[src/rtl/load_store_unit_if.sv]
// Word-wide data memory bus between the load/store unit and memory.
// master: LSU drives req/we/addr/be/wdata; slave: memory drives rdata/ack.
interface load_store_unit_if;
    logic        mem_req;
    logic        mem_we;
    logic [31:0] mem_addr;
    logic [3:0]  mem_be;
    logic [31:0] mem_wdata;
    logic [31:0] mem_rdata;
    logic        mem_ack;

    modport master (
        output mem_req, mem_we, mem_addr, mem_be, mem_wdata,
        input  mem_rdata, mem_ack
    );

    modport slave (
        input  mem_req, mem_we, mem_addr, mem_be, mem_wdata,
        output mem_rdata, mem_ack
    );
endinterface

[src/rtl/load_store_unit.sv]
// RV32I load/store unit: byte-enabled word accesses, load extension, core stall, ack timeout.
// Ports: clk, reset (sync, active-high); core side MemRead/MemWrite/Funct3/Addr/WrData ->
// LoadData/Stall/Done/BusErr/Misaligned; memory side through load_store_unit_if.master bus.
// Optional macro MISALIGN_TRAP_EN: trap misaligned H/W accesses without touching memory.
module load_store_unit #(
    parameter int ACK_TIMEOUT = 16
) (
    input  logic                     clk,
    input  logic                     reset,
    input  logic                     MemRead,
    input  logic                     MemWrite,
    input  logic [2:0]               Funct3,
    input  logic [31:0]              Addr,
    input  logic [31:0]              WrData,
    output logic [31:0]              LoadData,
    output logic                     Stall,
    output logic                     Done,
    output logic                     BusErr,
    output logic                     Misaligned,
    load_store_unit_if.master        bus
);

    localparam int CW = (ACK_TIMEOUT > 2) ? $clog2(ACK_TIMEOUT) : 1;
    localparam logic [CW-1:0] LAST = CW'(ACK_TIMEOUT - 1);

    localparam logic [1:0] IDLE = 2'd0;
    localparam logic [1:0] REQ  = 2'd1;
    localparam logic [1:0] DONE = 2'd2;

    logic [1:0]    state_q, state_d;
    logic [CW-1:0] cnt_q,   cnt_d;
    logic [31:0]   addr_q,  addr_d;
    logic [2:0]    f3_q,    f3_d;
    logic          we_q,    we_d;
    logic [3:0]    be_q,    be_d;
    logic [31:0]   wdata_q, wdata_d;
    logic [31:0]   ld_q,    ld_d;
    logic          berr_q,  berr_d;
    logic          mis_q,   mis_d;

    logic          req;
    logic [3:0]    st_be;
    logic [31:0]   st_wdata;
    logic [31:0]   rd_sh;
    logic [15:0]   rd_h;
    logic [31:0]   ld_fmt;
    logic          misal;

    assign req = MemRead | MemWrite;

    // Lane placement for the incoming request, computed from the live core inputs
    always_comb begin
        st_be    = 4'b1111;
        st_wdata = WrData;
        if (MemWrite) begin
            unique case (1'b1)
                (Funct3[1:0] == 2'b00): begin
                    st_be    = 4'b0001 << Addr[1:0];
                    st_wdata = {4{WrData[7:0]}};
                end
                (Funct3[1:0] == 2'b01): begin
                    st_be    = Addr[1] ? 4'b1100 : 4'b0011;
                    st_wdata = {2{WrData[15:0]}};
                end
                default: begin
                    st_be    = 4'b1111;
                    st_wdata = WrData;
                end
            endcase
        end
    end

`ifdef MISALIGN_TRAP_EN
    always_comb begin
        unique case (1'b1)
            (Funct3[1:0] == 2'b00): misal = 1'b0;
            (Funct3[1:0] == 2'b01): misal = Addr[0];
            default:                misal = (Addr[1:0] != 2'b00);
        endcase
    end
`else
    assign misal = 1'b0;
`endif

    // Load extraction uses the captured address/size, not the live inputs
    assign rd_sh = bus.mem_rdata >> {addr_q[1:0], 3'b000};
    assign rd_h  = addr_q[1] ? bus.mem_rdata[31:16] : bus.mem_rdata[15:0];

    always_comb begin
        unique case (1'b1)
            (f3_q[1:0] == 2'b00):
                ld_fmt = f3_q[2] ? {24'd0, rd_sh[7:0]}
                                 : {{24{rd_sh[7]}}, rd_sh[7:0]};
            (f3_q[1:0] == 2'b01):
                ld_fmt = f3_q[2] ? {16'd0, rd_h}
                                 : {{16{rd_h[15]}}, rd_h};
            default:
                ld_fmt = bus.mem_rdata;
        endcase
    end

    always_comb begin
        state_d = state_q;
        cnt_d   = cnt_q;
        addr_d  = addr_q;
        f3_d    = f3_q;
        we_d    = we_q;
        be_d    = be_q;
        wdata_d = wdata_q;
        ld_d    = ld_q;
        berr_d  = berr_q;
        mis_d   = mis_q;
        unique case (state_q)
            IDLE: begin
                if (req) begin
                    addr_d  = Addr;
                    f3_d    = Funct3;
                    we_d    = MemWrite;
                    be_d    = st_be;
                    wdata_d = st_wdata;
                    cnt_d   = '0;
                    berr_d  = 1'b0;
                    mis_d   = 1'b0;
                    state_d = REQ;
                    if (misal) begin
                        we_d    = 1'b0;
                        be_d    = 4'b0000;
                        ld_d    = '0;
                        mis_d   = 1'b1;
                        state_d = DONE;
                    end
                end
            end
            REQ: begin
                if (bus.mem_ack) begin
                    if (!we_q) ld_d = ld_fmt;
                    state_d = DONE;
                end else if (cnt_q == LAST) begin
                    ld_d    = '0;
                    berr_d  = 1'b1;
                    state_d = DONE;
                end else begin
                    cnt_d = cnt_q + CW'(1);
                end
            end
            DONE: begin
                berr_d  = 1'b0;
                mis_d   = 1'b0;
                state_d = IDLE;
            end
            default: state_d = IDLE;
        endcase
    end

    always_ff @(posedge clk) begin
        if (reset) begin
            state_q <= IDLE;
            cnt_q   <= '0;
            addr_q  <= '0;
            f3_q    <= '0;
            we_q    <= 1'b0;
            be_q    <= '0;
            wdata_q <= '0;
            ld_q    <= '0;
            berr_q  <= 1'b0;
            mis_q   <= 1'b0;
        end else begin
            state_q <= state_d;
            cnt_q   <= cnt_d;
            addr_q  <= addr_d;
            f3_q    <= f3_d;
            we_q    <= we_d;
            be_q    <= be_d;
            wdata_q <= wdata_d;
            ld_q    <= ld_d;
            berr_q  <= berr_d;
            mis_q   <= mis_d;
        end
    end

    assign bus.mem_req   = (state_q == REQ);
    assign bus.mem_we    = we_q;
    assign bus.mem_addr  = {addr_q[31:2], 2'b00};
    assign bus.mem_be    = be_q;
    assign bus.mem_wdata = wdata_q;

    // The DONE cycle releases the core even if the request is still asserted
    assign Stall      = req & (state_q != DONE);
    assign Done       = (state_q == DONE);
    assign LoadData   = ld_q;
    assign BusErr     = berr_q;
    assign Misaligned = mis_q;

endmodule

[src/flat_wrapper.sv]
// flat-port wrapper written by rule: the top's interface ports become plain ports
module load_store_unit_flat 
#(
    parameter int ACK_TIMEOUT = 16
)
  (clk, reset, MemRead, MemWrite, Funct3, Addr, WrData, LoadData, Stall, Done, BusErr, Misaligned, bus_mem_req, bus_mem_we, bus_mem_addr, bus_mem_be, bus_mem_wdata, bus_mem_rdata, bus_mem_ack);
  load_store_unit_if bus_i ();
  input  logic clk;
  input  logic reset;
  input  logic MemRead;
  input  logic MemWrite;
  input  logic [2:0] Funct3;
  input  logic [31:0] Addr;
  input  logic [31:0] WrData;
  output logic [31:0] LoadData;
  output logic Stall;
  output logic Done;
  output logic BusErr;
  output logic Misaligned;
  output wire logic [$bits(bus_i.mem_req)-1:0] bus_mem_req;
  output wire logic [$bits(bus_i.mem_we)-1:0] bus_mem_we;
  output wire logic [$bits(bus_i.mem_addr)-1:0] bus_mem_addr;
  output wire logic [$bits(bus_i.mem_be)-1:0] bus_mem_be;
  output wire logic [$bits(bus_i.mem_wdata)-1:0] bus_mem_wdata;
  input wire logic [$bits(bus_i.mem_rdata)-1:0] bus_mem_rdata;
  input wire logic [$bits(bus_i.mem_ack)-1:0] bus_mem_ack;
  assign bus_mem_req = bus_i.mem_req;
  assign bus_mem_we = bus_i.mem_we;
  assign bus_mem_addr = bus_i.mem_addr;
  assign bus_mem_be = bus_i.mem_be;
  assign bus_mem_wdata = bus_i.mem_wdata;
  assign bus_i.mem_rdata = bus_mem_rdata;
  assign bus_i.mem_ack = bus_mem_ack;
  load_store_unit #(.ACK_TIMEOUT(ACK_TIMEOUT)) u_core (.clk(clk), .reset(reset), .MemRead(MemRead), .MemWrite(MemWrite), .Funct3(Funct3), .Addr(Addr), .WrData(WrData), .LoadData(LoadData), .Stall(Stall), .Done(Done), .BusErr(BusErr), .Misaligned(Misaligned), .bus(bus_i));
endmodule
[config.mk]
export PLATFORM = ihp-sg13g2
export DESIGN_NAME = load_store_unit_flat
export DESIGN_NICKNAME = d
export VERILOG_FILES = /design/src/rtl/load_store_unit_if.sv /design/src/rtl/load_store_unit.sv /design/src/flat_wrapper.sv
export SDC_FILE = /design/constraint.sdc
export NUM_CORES = 1
export LEC_CHECK = 0
export BUFFER_PORTS_ARGS = -buffer_cell sg13g2_buf_2
export CAP_MARGIN = 20
export CORE_MARGIN = 20
export CORE_UTILIZATION = 56
export CTS_CLUSTER_SIZE = 5
export DETAILED_ROUTE_END_ITERATION = 10
export GPL_TIMING_DRIVEN = 0
export PLACE_DENSITY_LB_ADDON = 0.1
export SLEW_MARGIN = 20
export SYNTH_ARGS = -nofsm -noshare
export SYNTH_HDL_FRONTEND = slang
export SYNTH_SLANG_ARGS = --single-unit
[constraint.sdc]
create_clock -name clk -period 3.1 [get_ports clk]
set_clock_uncertainty 0.15 [all_clocks]
set_input_delay 0.31 -clock clk [delete_from_list [all_inputs] [get_ports clk]]
set_output_delay 0.31 -clock clk [all_outputs]
set_load 0.005 [all_outputs]
==> out/results.tsv, run 1 <==
stage	metric	value	unit
cells_and_area	final_nets	1176	
drt	wire_per_inst	27.0	um
global_route	grtUsageTotal	0.122	
drt	wl	28.9	mm
cells_and_area	drive_above_1_share	0.249	
critical_path	cp_common_cell	buf_1	
die	ios	210	
die	coreArea	0.0181	mm^2
cells_and_area	syn2layout_area_growth	38.6	%
critical_path	r2r-end	u_core.bus.mem_wdata[2]	
global_route	antenna_found_initial	0	
timing	fin_setup_tns	0	ps
placement	place_inst	1010	
global_route	grt_pass1_vias	5954	
drt	wl_metal2	15.6	mm
yosys	synth_area_leader_cell	dfrbpq_1	
critical_path	path_buf_inv	6	
timing	fanout_violations	1	
timing	hold_viol_final	0	
critical_path	cp_top_family	buffers and inverters	
timing	min_period_over_period	0.585	
yosys	yosysMostFrequentCell	nand2_1	
yosys	syn_avg_cell_area	16.3	um^2
clock_tree	cts_tree	built	
die	num_rows	35	
timing	maxSlewHeadroom	0.841	
cells_and_area	n_antenna_cell	0	
yosys	synth-xor-area-share	0	
timing	fin_crit	1810	ps
outcome	violations	fanout limit	
job	cap_violations	0	
timing	clock.fmax	552	MHz
placement	dpl_cell_area	0.0136	mm^2
yosys	synth_common_cells	nand2_1 (124), dfrbpq_1 (111), a21oi_1 (79), buf_1 (62), nand3_1 (42)	
die	fp.dieH	177	um
die	start_util	0.584	
worst_hold_path	hold_end	u_core.LoadData[22]	
die	die_w	177	um
timing	finalSetupViolations	0	
timing	slew_viol_final	0	
critical_path	cp.arrival	1870	ps
cells_and_area	layoutNonFillerInstCount	1071	
timing	worstMarginPinSlew	400	ps
cells_and_area	stdcell_area	0.0147	mm^2
yosys	synth-compound-area-share	0.151	
critical_path	reg2reg_from	u_core.state_q[1]	
yosys	synth-simple-area-share	0.215	
critical_path	crit_path_end_kind	flop	
yosys	synthFlopType	dfrbpq_1	
critical_path	reg2reg_depth	10	
power	total_power	3.33	mW
clock_tree	clock_path_buffers	2	
yosys	ys_seq_area_frac	0.514	
global_route	grt_pass1_wl	42.7	mm
global_route	grt_start_max_net_pins	17	
power	ir_drop	8.59	mV
clock_tree	root_buffer	buf_4	
worst_hold_path	worstHoldStart	bus_mem_rdata[22]	
worst_hold_path	min_path_cells	3	
clock_tree	clkSinkCount	111	
clock_tree	cts_inserted_buffers	17	
clock_tree	insertion_delay	340	ps
placement	portBuffers	205	
critical_path	cp_slowest_stage_delay	210	ps
critical_path	crit_slowest_cell	buf_1	
power	leakagePower	318	nW
placement	gp_congestion	0.559	
global_route	gr-total-overflow	0	
die	dieArea	0.0315	mm^2
outcome	status	finished with violations	
drt	via_count	5990	
power	power_density	227	mW/mm^2
clock_tree	clkSlewWorstSetupHoldPaths	40	ps
timing	rsz0062_at_grt	no	
clock_tree	cts_max_level	4	
yosys	syn_inst	650	
drt	metal3WireLength	11.9	mm
critical_path	reg2reg_slack	1290	ps
critical_path	path_class	reg -> reg	
drt	drtAntennaViolNets	0	
yosys	synth_mux_area_frac	0.0295	
drt	drcViolationCount	0	
yosys	yosysWarnings	1	
die	tap_cells	0	
critical_path	cp.required	3160	ps
drt	drt-initial-drc-count	405	
critical_path	path_cells	buf_16, nor2_2, and2_1, buf_1, buf_4, buf_1, buf_4, buf_1, nand2_1, a21oi_1	
drt	wl_metal4	1.40	mm
yosys	netlist.area_leader.share	0.514	
critical_path	crit_path_start_kind	flop	
worst_hold_path	hold_path_class	in -> reg	
yosys	synth_comb_area_leader	simple AND/OR/NAND/NOR gates	
yosys	synth.ff_latch_count	111	
drt	vias_per_cell	5.59	
drt	firstDrtPassIters	5	
critical_path	worstPathMaxFanout	8	
placement	post-dp-hpwl	23.2	mm
yosys	netlist_area	0.0106	mm^2
yosys	ys_types	36	
yosys	synthTopCellsByArea	dfrbpq_1 (51%), nand2_1 (8.5%), a21oi_1 (6.8%)	
cells_and_area	nFillCells	759	
worst reg2reg max path: stages, from the launching register on:
cell      delay, ps
dfrbpq_1        200
buf_16           90
nor2_2          140
and2_1          120
buf_1            80
buf_4           110
buf_1           210
buf_4           170
buf_1           210
nand2_1         120
a21oi_1          80
registers in the layout, indices dropped and copies added (netlist names):
| signal | cells |
|---|---|
| u_core.LoadData | 32 |
| u_core.addr_q | 32 |
| u_core.bus.mem_wdata | 32 |
| u_core.bus.mem_be | 4 |
| u_core.cnt_q | 4 |
| u_core.f3_q | 3 |
| u_core.state_q | 2 |
| u_core.BusErr | 1 |
| u_core.bus.mem_we | 1 |
per-layer routing:
layer,vias up,global-route usage,share of wire
Metal1,3011,-,-
Metal2,2762,0.328,0.54
Metal3,215,0.174,0.41
Metal4,2,0.00421,0.048
Metal5,-,0,0.00066
metrics by stage:
| step | utilization | setup WS [ps] | hold slack, ps |
|---|---|---|---|
| 6_report | 0.810 | 1290 | 19.4 |
| 3_3_place_gp | 0.732 | 1620 | 126 |
| 5_1_grt | 0.810 | 1160 | 1.64 |
| 3_5_place_dp | 0.749 | 1150 | 134 |
| 4_1_cts | 0.809 | 1300 | 0.901 |
| 2_1_floorplan | - | 1860 | 124 |
power by group:
| group | switching (mW) | internal [mW] | total (mW) |
|---|---|---|---|
| registers | 0.0331 | 2.06 | 2.09 |
| logic | 0.266 | 0.243 | 0.509 |
| clock network | 0.338 | 0.391 | 0.729 |
| total | 0.637 | 2.70 | 3.33 |
cells by family (layout without fill, tap and decap cells):
group                  count (synthesis)  count (layout)
AOI/OAI and AO/OA                    154             154
buffers and inverters                104             413
DFF                                  111             111
muxes                                 15              15
other                                  2             114
and+or+nand+nor                      264             264
cells in the final DEF, fill, tap and decap left out, types with 3 or more instances in the layout:
master           n
nor2_1           8
buf_1          105
buf_8           20
tiehi          111
nand3b_1         9
dfrbpq_1       111
a221oi_1        22
a21oi_1         79
nand2_2         10
nand2b_1        10
nand2_1        124
mux2_1          13
nand3_1         42
and3_1           5
o21ai_1         25
inv_1           15
a21o_1          16
a22oi_1         11
nor3_1           5
tielo            3
buf_2          217
nor2b_1         18
buf_4           12
and2_1          22
dlygate4sd3_1   43
what timing repair did:
action | CTS | global route
hold buffers | 42 | 1
setup buffers | 0 | 0
gates resized for setup | 0 | 0
hold endpoints to repair | 42 | 1
how the worst max path moves through the flow:
stage	from	end	cells after the start
floorplan	MemWrite	u_core.f3_q[0]	8
global placement	MemWrite	u_core.bus.mem_wdata[6]	9
detailed placement	MemWrite	u_core.bus.mem_wdata[3]	11
CTS	u_core.state_q[1]	u_core.bus.mem_wdata[3]	10
global route	u_core.state_q[1]	u_core.bus.mem_wdata[3]	10
finish	u_core.state_q[1]	u_core.bus.mem_wdata[2]	10
area by class of cell:
class / count / area, um^2 / share of cell area
Tie cell: 114 / 827 / 0.0565
Inverter: 14 / 76.2 / 0.00520
Sequential cell: 111 / 5440 / 0.371
Clock inverter: 1 / 5.44 / 0.000371
Buffer: 90 / 858 / 0.0586
Timing Repair Buffer: 291 / 2870 / 0.196
Clock buffer: 17 / 392 / 0.0267
Multi-Input combinational cell: 433 / 4180 / 0.286
(Power assumes the default switching activity.)
==> inputs of run 2 (changes only) <==
Settings changed: CORE_UTILIZATION 56 to 52.
Clock period 3.1 ns to 1.9 ns, I/O delays scaled along.
==> run 2 against run 1 <==
Against the previous run:
- the run still ends with fanout limit unresolved
- worst hold slack got worse by 1.8 ps
- power increased by 87%
- first-iteration DRC count fell by 15%
- die area increased by 5.9%
- combinational power is 77% higher
- sequential power is 64% higher
- global-route usage is 0.41 points lower
- cell count increased by 4.4%
- sequential share of layout area shrank 2.7 points
- utilization decreased by 1.4 points
- critical endpoint is now u_core.addr_q[17]
- highest routed layer unchanged
==> out/results.tsv, run 2 (synthesis gave the netlist of run 1 again) <==
stage	metric	value	unit	change
clock_tree	clkSinkCount	111		unchanged
timing	worstMarginPinSlew	350	ps	-50.2 ps
timing	hold_viol_final	0		unchanged
drt	firstDrtPassIters	5		unchanged
drt	wire_per_inst	26.4	um	-2.2%
cells_and_area	syn2layout_area_growth	49.5	%	
cells_and_area	drive_above_1_share	0.245		-0.00422
timing	fin_crit	1820	ps	
critical_path	cp.required	1910	ps	-1250 ps
power	switchingPower	1.15	mW	+81%
die	die_w	183	um	+2.9%
job	cap_violations	0		unchanged
worst_hold_path	hold_path_class	in -> reg		
timing	rsz0062_at_grt	no		
timing	hold_slack	17.6	ps	-1.77 ps
cells_and_area	final_nets	1223		+4.0%
cells_and_area	nFillCells	826		+8.8%
global_route	grtUsageTotal	0.118		-0.00410
die	coreArea	0.0199	mm^2	+9.8%
power	pwr-share-clk	0.307		+0.088
die	ios	210		unchanged
drt	via_count	6025		+0.58%
drt	drcViolationCount	0		unchanged
timing	maxSlewHeadroom	0.861		+0.0200
clock_tree	clock_path_buffers	2		unchanged
cells_and_area	layout_common_cells	buf_2 (223), nand2_1 (124), dfrbpq_1 (111), tiehi (111), buf_1 (97)		
critical_path	crit_path_end_kind	flop		
cells_and_area	layout_commonest_cell	buf_2		
global_route	grt_pass1_wl	44.3	mm	+3.8%
critical_path	worstPathMaxFanout	8		unchanged
power	power_density	395	mW/mm^2	+74%
timing	fanout_violations	1		unchanged
power	p_comb_frac	0.144		-0.009
critical_path	cp.arrival	1830	ps	-40 ps
power	leakagePower	384	nW	+21%
global_route	gr-total-overflow	0		unchanged
power	p_int	5.09	mW	+89%
placement	portBuffers	205		unchanged
timing	clock.fmax	549	MHz	
clock_tree	cts_max_level	4		unchanged
drt	drtAntennaViolNets	0		unchanged
critical_path	reg2reg_slack	170	ps	-1120 ps
drt	vias_per_cell	5.39		-3.6%
clock_tree	clkSlewWorstSetupHoldPaths	30	ps	about the same
critical_path	crit_path_start_kind	input pin		
power	sw_frac_of_total	0.185		-0.00622
outcome	status	finished with violations		
die	start_util	0.532		-0.0521
timing	fin_setup_tns	0	ps	unchanged
timing	min_period_over_period	0.958		
power	ir_drop	20.5	mV	+140%
placement	post-dp-hpwl	22.5	mm	-3.1%
clock_tree	cts_tree	built		
drt	wl	29.5	mm	+2.1%
timing	finalSetupViolations	0		unchanged
die	num_rows	37		+5.7%
cells_and_area	n_antenna_cell	0		unchanged
die	tap_cells	0		unchanged
clock_tree	insertion_delay	300	ps	-40 ps
outcome	violations	fanout limit		
global_route	grt_pass1_vias	6293		+5.7%
global_route	grt_start_max_net_pins	17		unchanged
drt	drt-initial-drc-count	344		-15%
global_route	antenna_found_initial	0		unchanged
cells_and_area	utilization	0.795		-0.0143
placement	gp_congestion	0.560		+0.25%
timing	slew_viol_final	0		unchanged
clock_tree	cts_setup_buffers	0		unchanged
die	fp.dieH	183	um	+2.9%
die	dieArea	0.0333	mm^2	+5.9%
clock_tree	cts_inserted_buffers	17		unchanged
critical_path	path_class	in -> reg		
clock_tree	root_buffer	buf_8		
power	power_frac_seq	0.548		-0.081
## run 2: changes by cell type in the layout (fill, tap and decap cells not counted), sizes merged
cell / previous run / this run
buf: 355 / 354
dlygate4sd3: 43 / 91
## run 2: metrics by stage
step / total power, mW / instances / instance area (um^2) / worst slack (ps)
finish: 6.25 / 1118 / 15800 / 80.1
global route: 6.43 / 1118 / 15800 / 4.65
CTS: 6.25 / 1119 / 15800 / 4.73
detailed placement: 4.21 / 1010 / 13600 / 125
global placement: 4.16 / 967 / 13200 / 521
floorplan: 3.84 / 762 / 11400 / 660
## run 2: metal layers
metal / up-vias / wire length (um) / global-route usage
Metal1: 3091 / - / -
Metal2: 2767 / 15900 / 0.307
Metal3: 165 / 12500 / 0.176
Metal4: 2 / 1100 / 0.00337
Metal5: - / 6 / 0
## run 2: path summary, 6_finish.rpt
check | startpoint | cells past startpoint | end
hold reg to reg | u_core.LoadData[5] | 2 | u_core.LoadData[5]
hold / removal | reset | 4 | u_core.LoadData[5]
setup reg to reg | u_core.f3_q[0] | 7 | u_core.LoadData[4]
setup / recovery | MemWrite | 11 | u_core.addr_q[17]
## run 2: area by class of cell
type                    instances  area [um^2]  area share
plain buffers                  89          853      0.0539
repair buffers                339         3670       0.232
inverters                      14         76.2     0.00482
multi-input cells             433         4180       0.265
clock buffers                  17          749      0.0474
clock inverters                 1         5.44    0.000344
flip-flops and latches        111         5440       0.344
tie cells                     114          827      0.0523
## run 2: power groups by stage
stage | Sequential [mW] | Clock, mW | Combinational (mW)
detailed placement | 3.45 | 0 | 0.756
global placement | 3.45 | 0 | 0.711
finish | 3.42 | 1.92 | 0.902
global route | 3.43 | 2.01 | 0.990
CTS | 3.42 | 1.94 | 0.883
floorplan | 3.44 | 0 | 0.396
## run 2: critical path, stage by stage
cell,delay (ps)
dlygate4sd3_1,380
buf_2,100
or2_1,190
nand2_1,50
buf_2,100
buf_4,100
buf_1,170
buf_2,140
buf_1,200
nand2_1,110
a21oi_1,80
## run 2: repair_timing
item / 4_1_cts / 5_1_grt
setup endpoints to repair: 0 / 38
gates resized for setup: 0 / 8
hold buffers: 91 / 0
hold endpoints to repair: 86 / 0
==> inputs of run 3 (changes only) <==
Settings changed: CORE_ASPECT_RATIO from default to 1.25, HOLD_SLACK_MARGIN from default to 0.03, PLACE_DENSITY from default to 0.89, PLACE_DENSITY_LB_ADDON 0.1 to default.
==> run 3 against run 2 <==
Against the previous run:
- the run still ends with fanout limit unresolved
- sequential share of layout area shrank 0.44 points
- critical path depth shrank 1
- cell count increased by 1.3%
- clock-buffer cell count stayed put
- wire length increased by 21%
- final area increased by 1.3%
- via count increased by 14%
- worst hold slack better by 55 ps
- global-route usage rose by 2.6 points
- power up 1.8%
- register-to-register slack got worse by 80 ps
==> out/results.tsv, run 3 (synthesis gave the netlist of run 1 again) <==
stage	metric	value	unit	change
critical_path	reg2reg_depth	10		+3
global_route	grt_pass1_wl	51.9	mm	+17%
drt	drcViolationCount	0		unchanged
critical_path	cp_slowest_stage_delay	390	ps	about the same
timing	rsz0062_at_grt	no		
cells_and_area	drive_above_1_share	0.239		-0.00589
die	num_rows	41		+11%
critical_path	cp_common_cell	buf_2		
timing	hold_viol_final	0		unchanged
drt	wl	35.8	mm	+21%
drt	vias_per_cell	6.09		+13%
drt	via_count	6897		+14%
die	dieArea	0.0334	mm^2	+0.22%
power	power_density	397	mW/mm^2	+0.45%
timing	fin_setup_tns	0	ps	unchanged
global_route	gr-total-overflow	0		unchanged
placement	gp_congestion	0.602		+7.4%
die	fp.dieH	199	um	+9.2%
outcome	status	finished with violations		
critical_path	worstPathMaxFanout	8		unchanged
global_route	grtUsageTotal	0.143		+0.0258
cells_and_area	syn2layout_area_growth	51.5	%	
cells_and_area	nFillCells	703		-15%
clock_tree	clkSlewWorstSetupHoldPaths	30	ps	about the same
die	die_w	168	um	-8.2%
global_route	antenna_found_initial	0		unchanged
die	ios	210		unchanged
drt	drtAntennaViolNets	0		unchanged
placement	portBuffers	205		unchanged
critical_path	crit_path_start_kind	input pin		
clock_tree	cts_inserted_buffers	17		unchanged
critical_path	endpoint	u_core.bus.mem_wdata[16]		
drt	drt-initial-drc-count	631		+83%
timing	clock.fmax	537	MHz	-2.2%
cells_and_area	n_antenna_cell	0		unchanged
critical_path	cp.arrival	1890	ps	+60 ps
timing	finalSetupViolations	0		unchanged
timing	slew_viol_final	0		unchanged
worst_hold_path	worstHoldStart	bus_mem_rdata[7]		
cells_and_area	layout_commonest_cell	buf_2		
critical_path	r2r-end	u_core.bus.mem_wdata[7]		
timing	min_period_over_period	0.979		+0.0215
timing	fanout_violations	1		unchanged
critical_path	path_class	in -> reg		
cells_and_area	final_nets	1238		+1.2%
critical_path	cp.required	1930	ps	+20 ps
drt	wire_per_inst	31.6	um	+20%
critical_path	crit_path_end_kind	flop		
clock_tree	clock_path_buffers	2		unchanged
die	start_util	0.536		+0.00426
critical_path	crit_slowest_cell	dlygate4sd3_1		
timing	worstMarginPinSlew	378	ps	+28.7 ps
global_route	grt_start_max_net_pins	17		unchanged
clock_tree	cts_max_level	4		unchanged
clock_tree	insertion_delay	290	ps	about the same
critical_path	reg2reg_from	u_core.state_q[1]		
critical_path	path_cells	dlygate4sd3_1, buf_2, nor2b_1, buf_2, and2_1, buf_1, buf_2, a22oi_1, a21oi_1, dlygate4sd3_1		
timing	maxSlewHeadroom	0.849		-0.0115
outcome	violations	fanout limit		
power	ir_drop	8.11	mV	-60%
clock_tree	cts_tree	built		
cells_and_area	utilization	0.812		+0.0169
clock_tree	clkSinkCount	111		unchanged
cells_and_area	layout_common_cells	buf_2 (221), nand2_1 (124), dfrbpq_1 (111), tiehi (111)		
die	coreArea	0.0197	mm^2	-0.79%
power	leakagePower	384	nW	about the same
timing	fin_crit	1860	ps	+40.8 ps
clock_tree	root_buffer	buf_8		
critical_path	worstSetupStartpoint	Funct3[1]		
critical_path	reg2reg_slack	90	ps	-80 ps
global_route	grt_pass1_vias	6560		+4.2%
placement	post-dp-hpwl	23.2	mm	+3.1%
job	cap_violations	0		unchanged
worst_hold_path	hold_path_class	in -> reg		
drt	firstDrtPassIters	5		unchanged
die	tap_cells	0		unchanged
==> run 3: layout make-up <==
class,count,area (um^2),area share
Tie cell,114,827,0.0517
Clock buffer,17,749,0.0468
Inverter,14,76.2,0.00476
Clock inverter,1,5.44,0.000340
Multi-Input combinational cell,433,4180,0.261
Sequential cell,111,5440,0.340
Timing Repair Buffer,353,3870,0.242
Buffer,90,860,0.0537
==> run 3: how the worst min path moves through the flow <==
stage | to | cells after the start
after floorplan | u_core.LoadData[1] | 2
after CTS | u_core.f3_q[0] | 4
after detailed placement | u_core.LoadData[5] | 2
final | u_core.LoadData[7] | 3
after global routing | u_core.LoadData[7] | 3
after global placement | u_core.LoadData[5] | 2
==> run 3: what timing repair did <==
| action | in CTS | in global routing |
|---|---|---|
| endpoints found under the setup margin | 0 | 16 |
| hold buffers | 103 | 0 |
| setup buffers | 0 | 2 |
| resized for setup | 0 | 4 |
| hold endpoints to repair | 96 | 0 |
==> run 3: worst max-delay path: cells and delay by family <==
kind,cells,cell delay [ps]
AOI/OAI and AO/OA,2,210
buffers and inverters,6,1300
and+or+nand+nor,2,180
==> run 3: per-layer routing <==
layer | routed length (um) | track usage | vias to the layer above | share of wire
Metal5 | 90 | 0 | - | 0.0025
Metal4 | 4540 | 0.0306 | 20 | 0.13
Metal3 | 13300 | 0.181 | 577 | 0.37
Metal2 | 17800 | 0.395 | 3167 | 0.50
Metal1 | - | - | 3133 | -
==> run 3: report_power, final <==
group	switching (mW)	internal [mW]	total, mW
clock network	0.690	1.26	1.95
registers	0.0643	3.37	3.43
logic	0.498	0.471	0.969
total	1.25	5.10	6.36
==> run 3: stage by stage <==
| step | hold WS [ps] | area (um^2) | std cells | power (mW) | setup slack (ps) |
|---|---|---|---|---|---|
| global placement | 125 | 13200 | 967 | 4.15 | 509 |
| global route | 75.0 | 16000 | 1133 | 6.51 | 6.62 |
| detailed placement | 130 | 13600 | 1010 | 4.21 | 127 |
| finish | 72.4 | 16000 | 1133 | 6.36 | 39.3 |
| floorplan | 124 | 11400 | 762 | 3.84 | 660 |
| CTS | 44.7 | 16000 | 1131 | 6.27 | 74.1 |
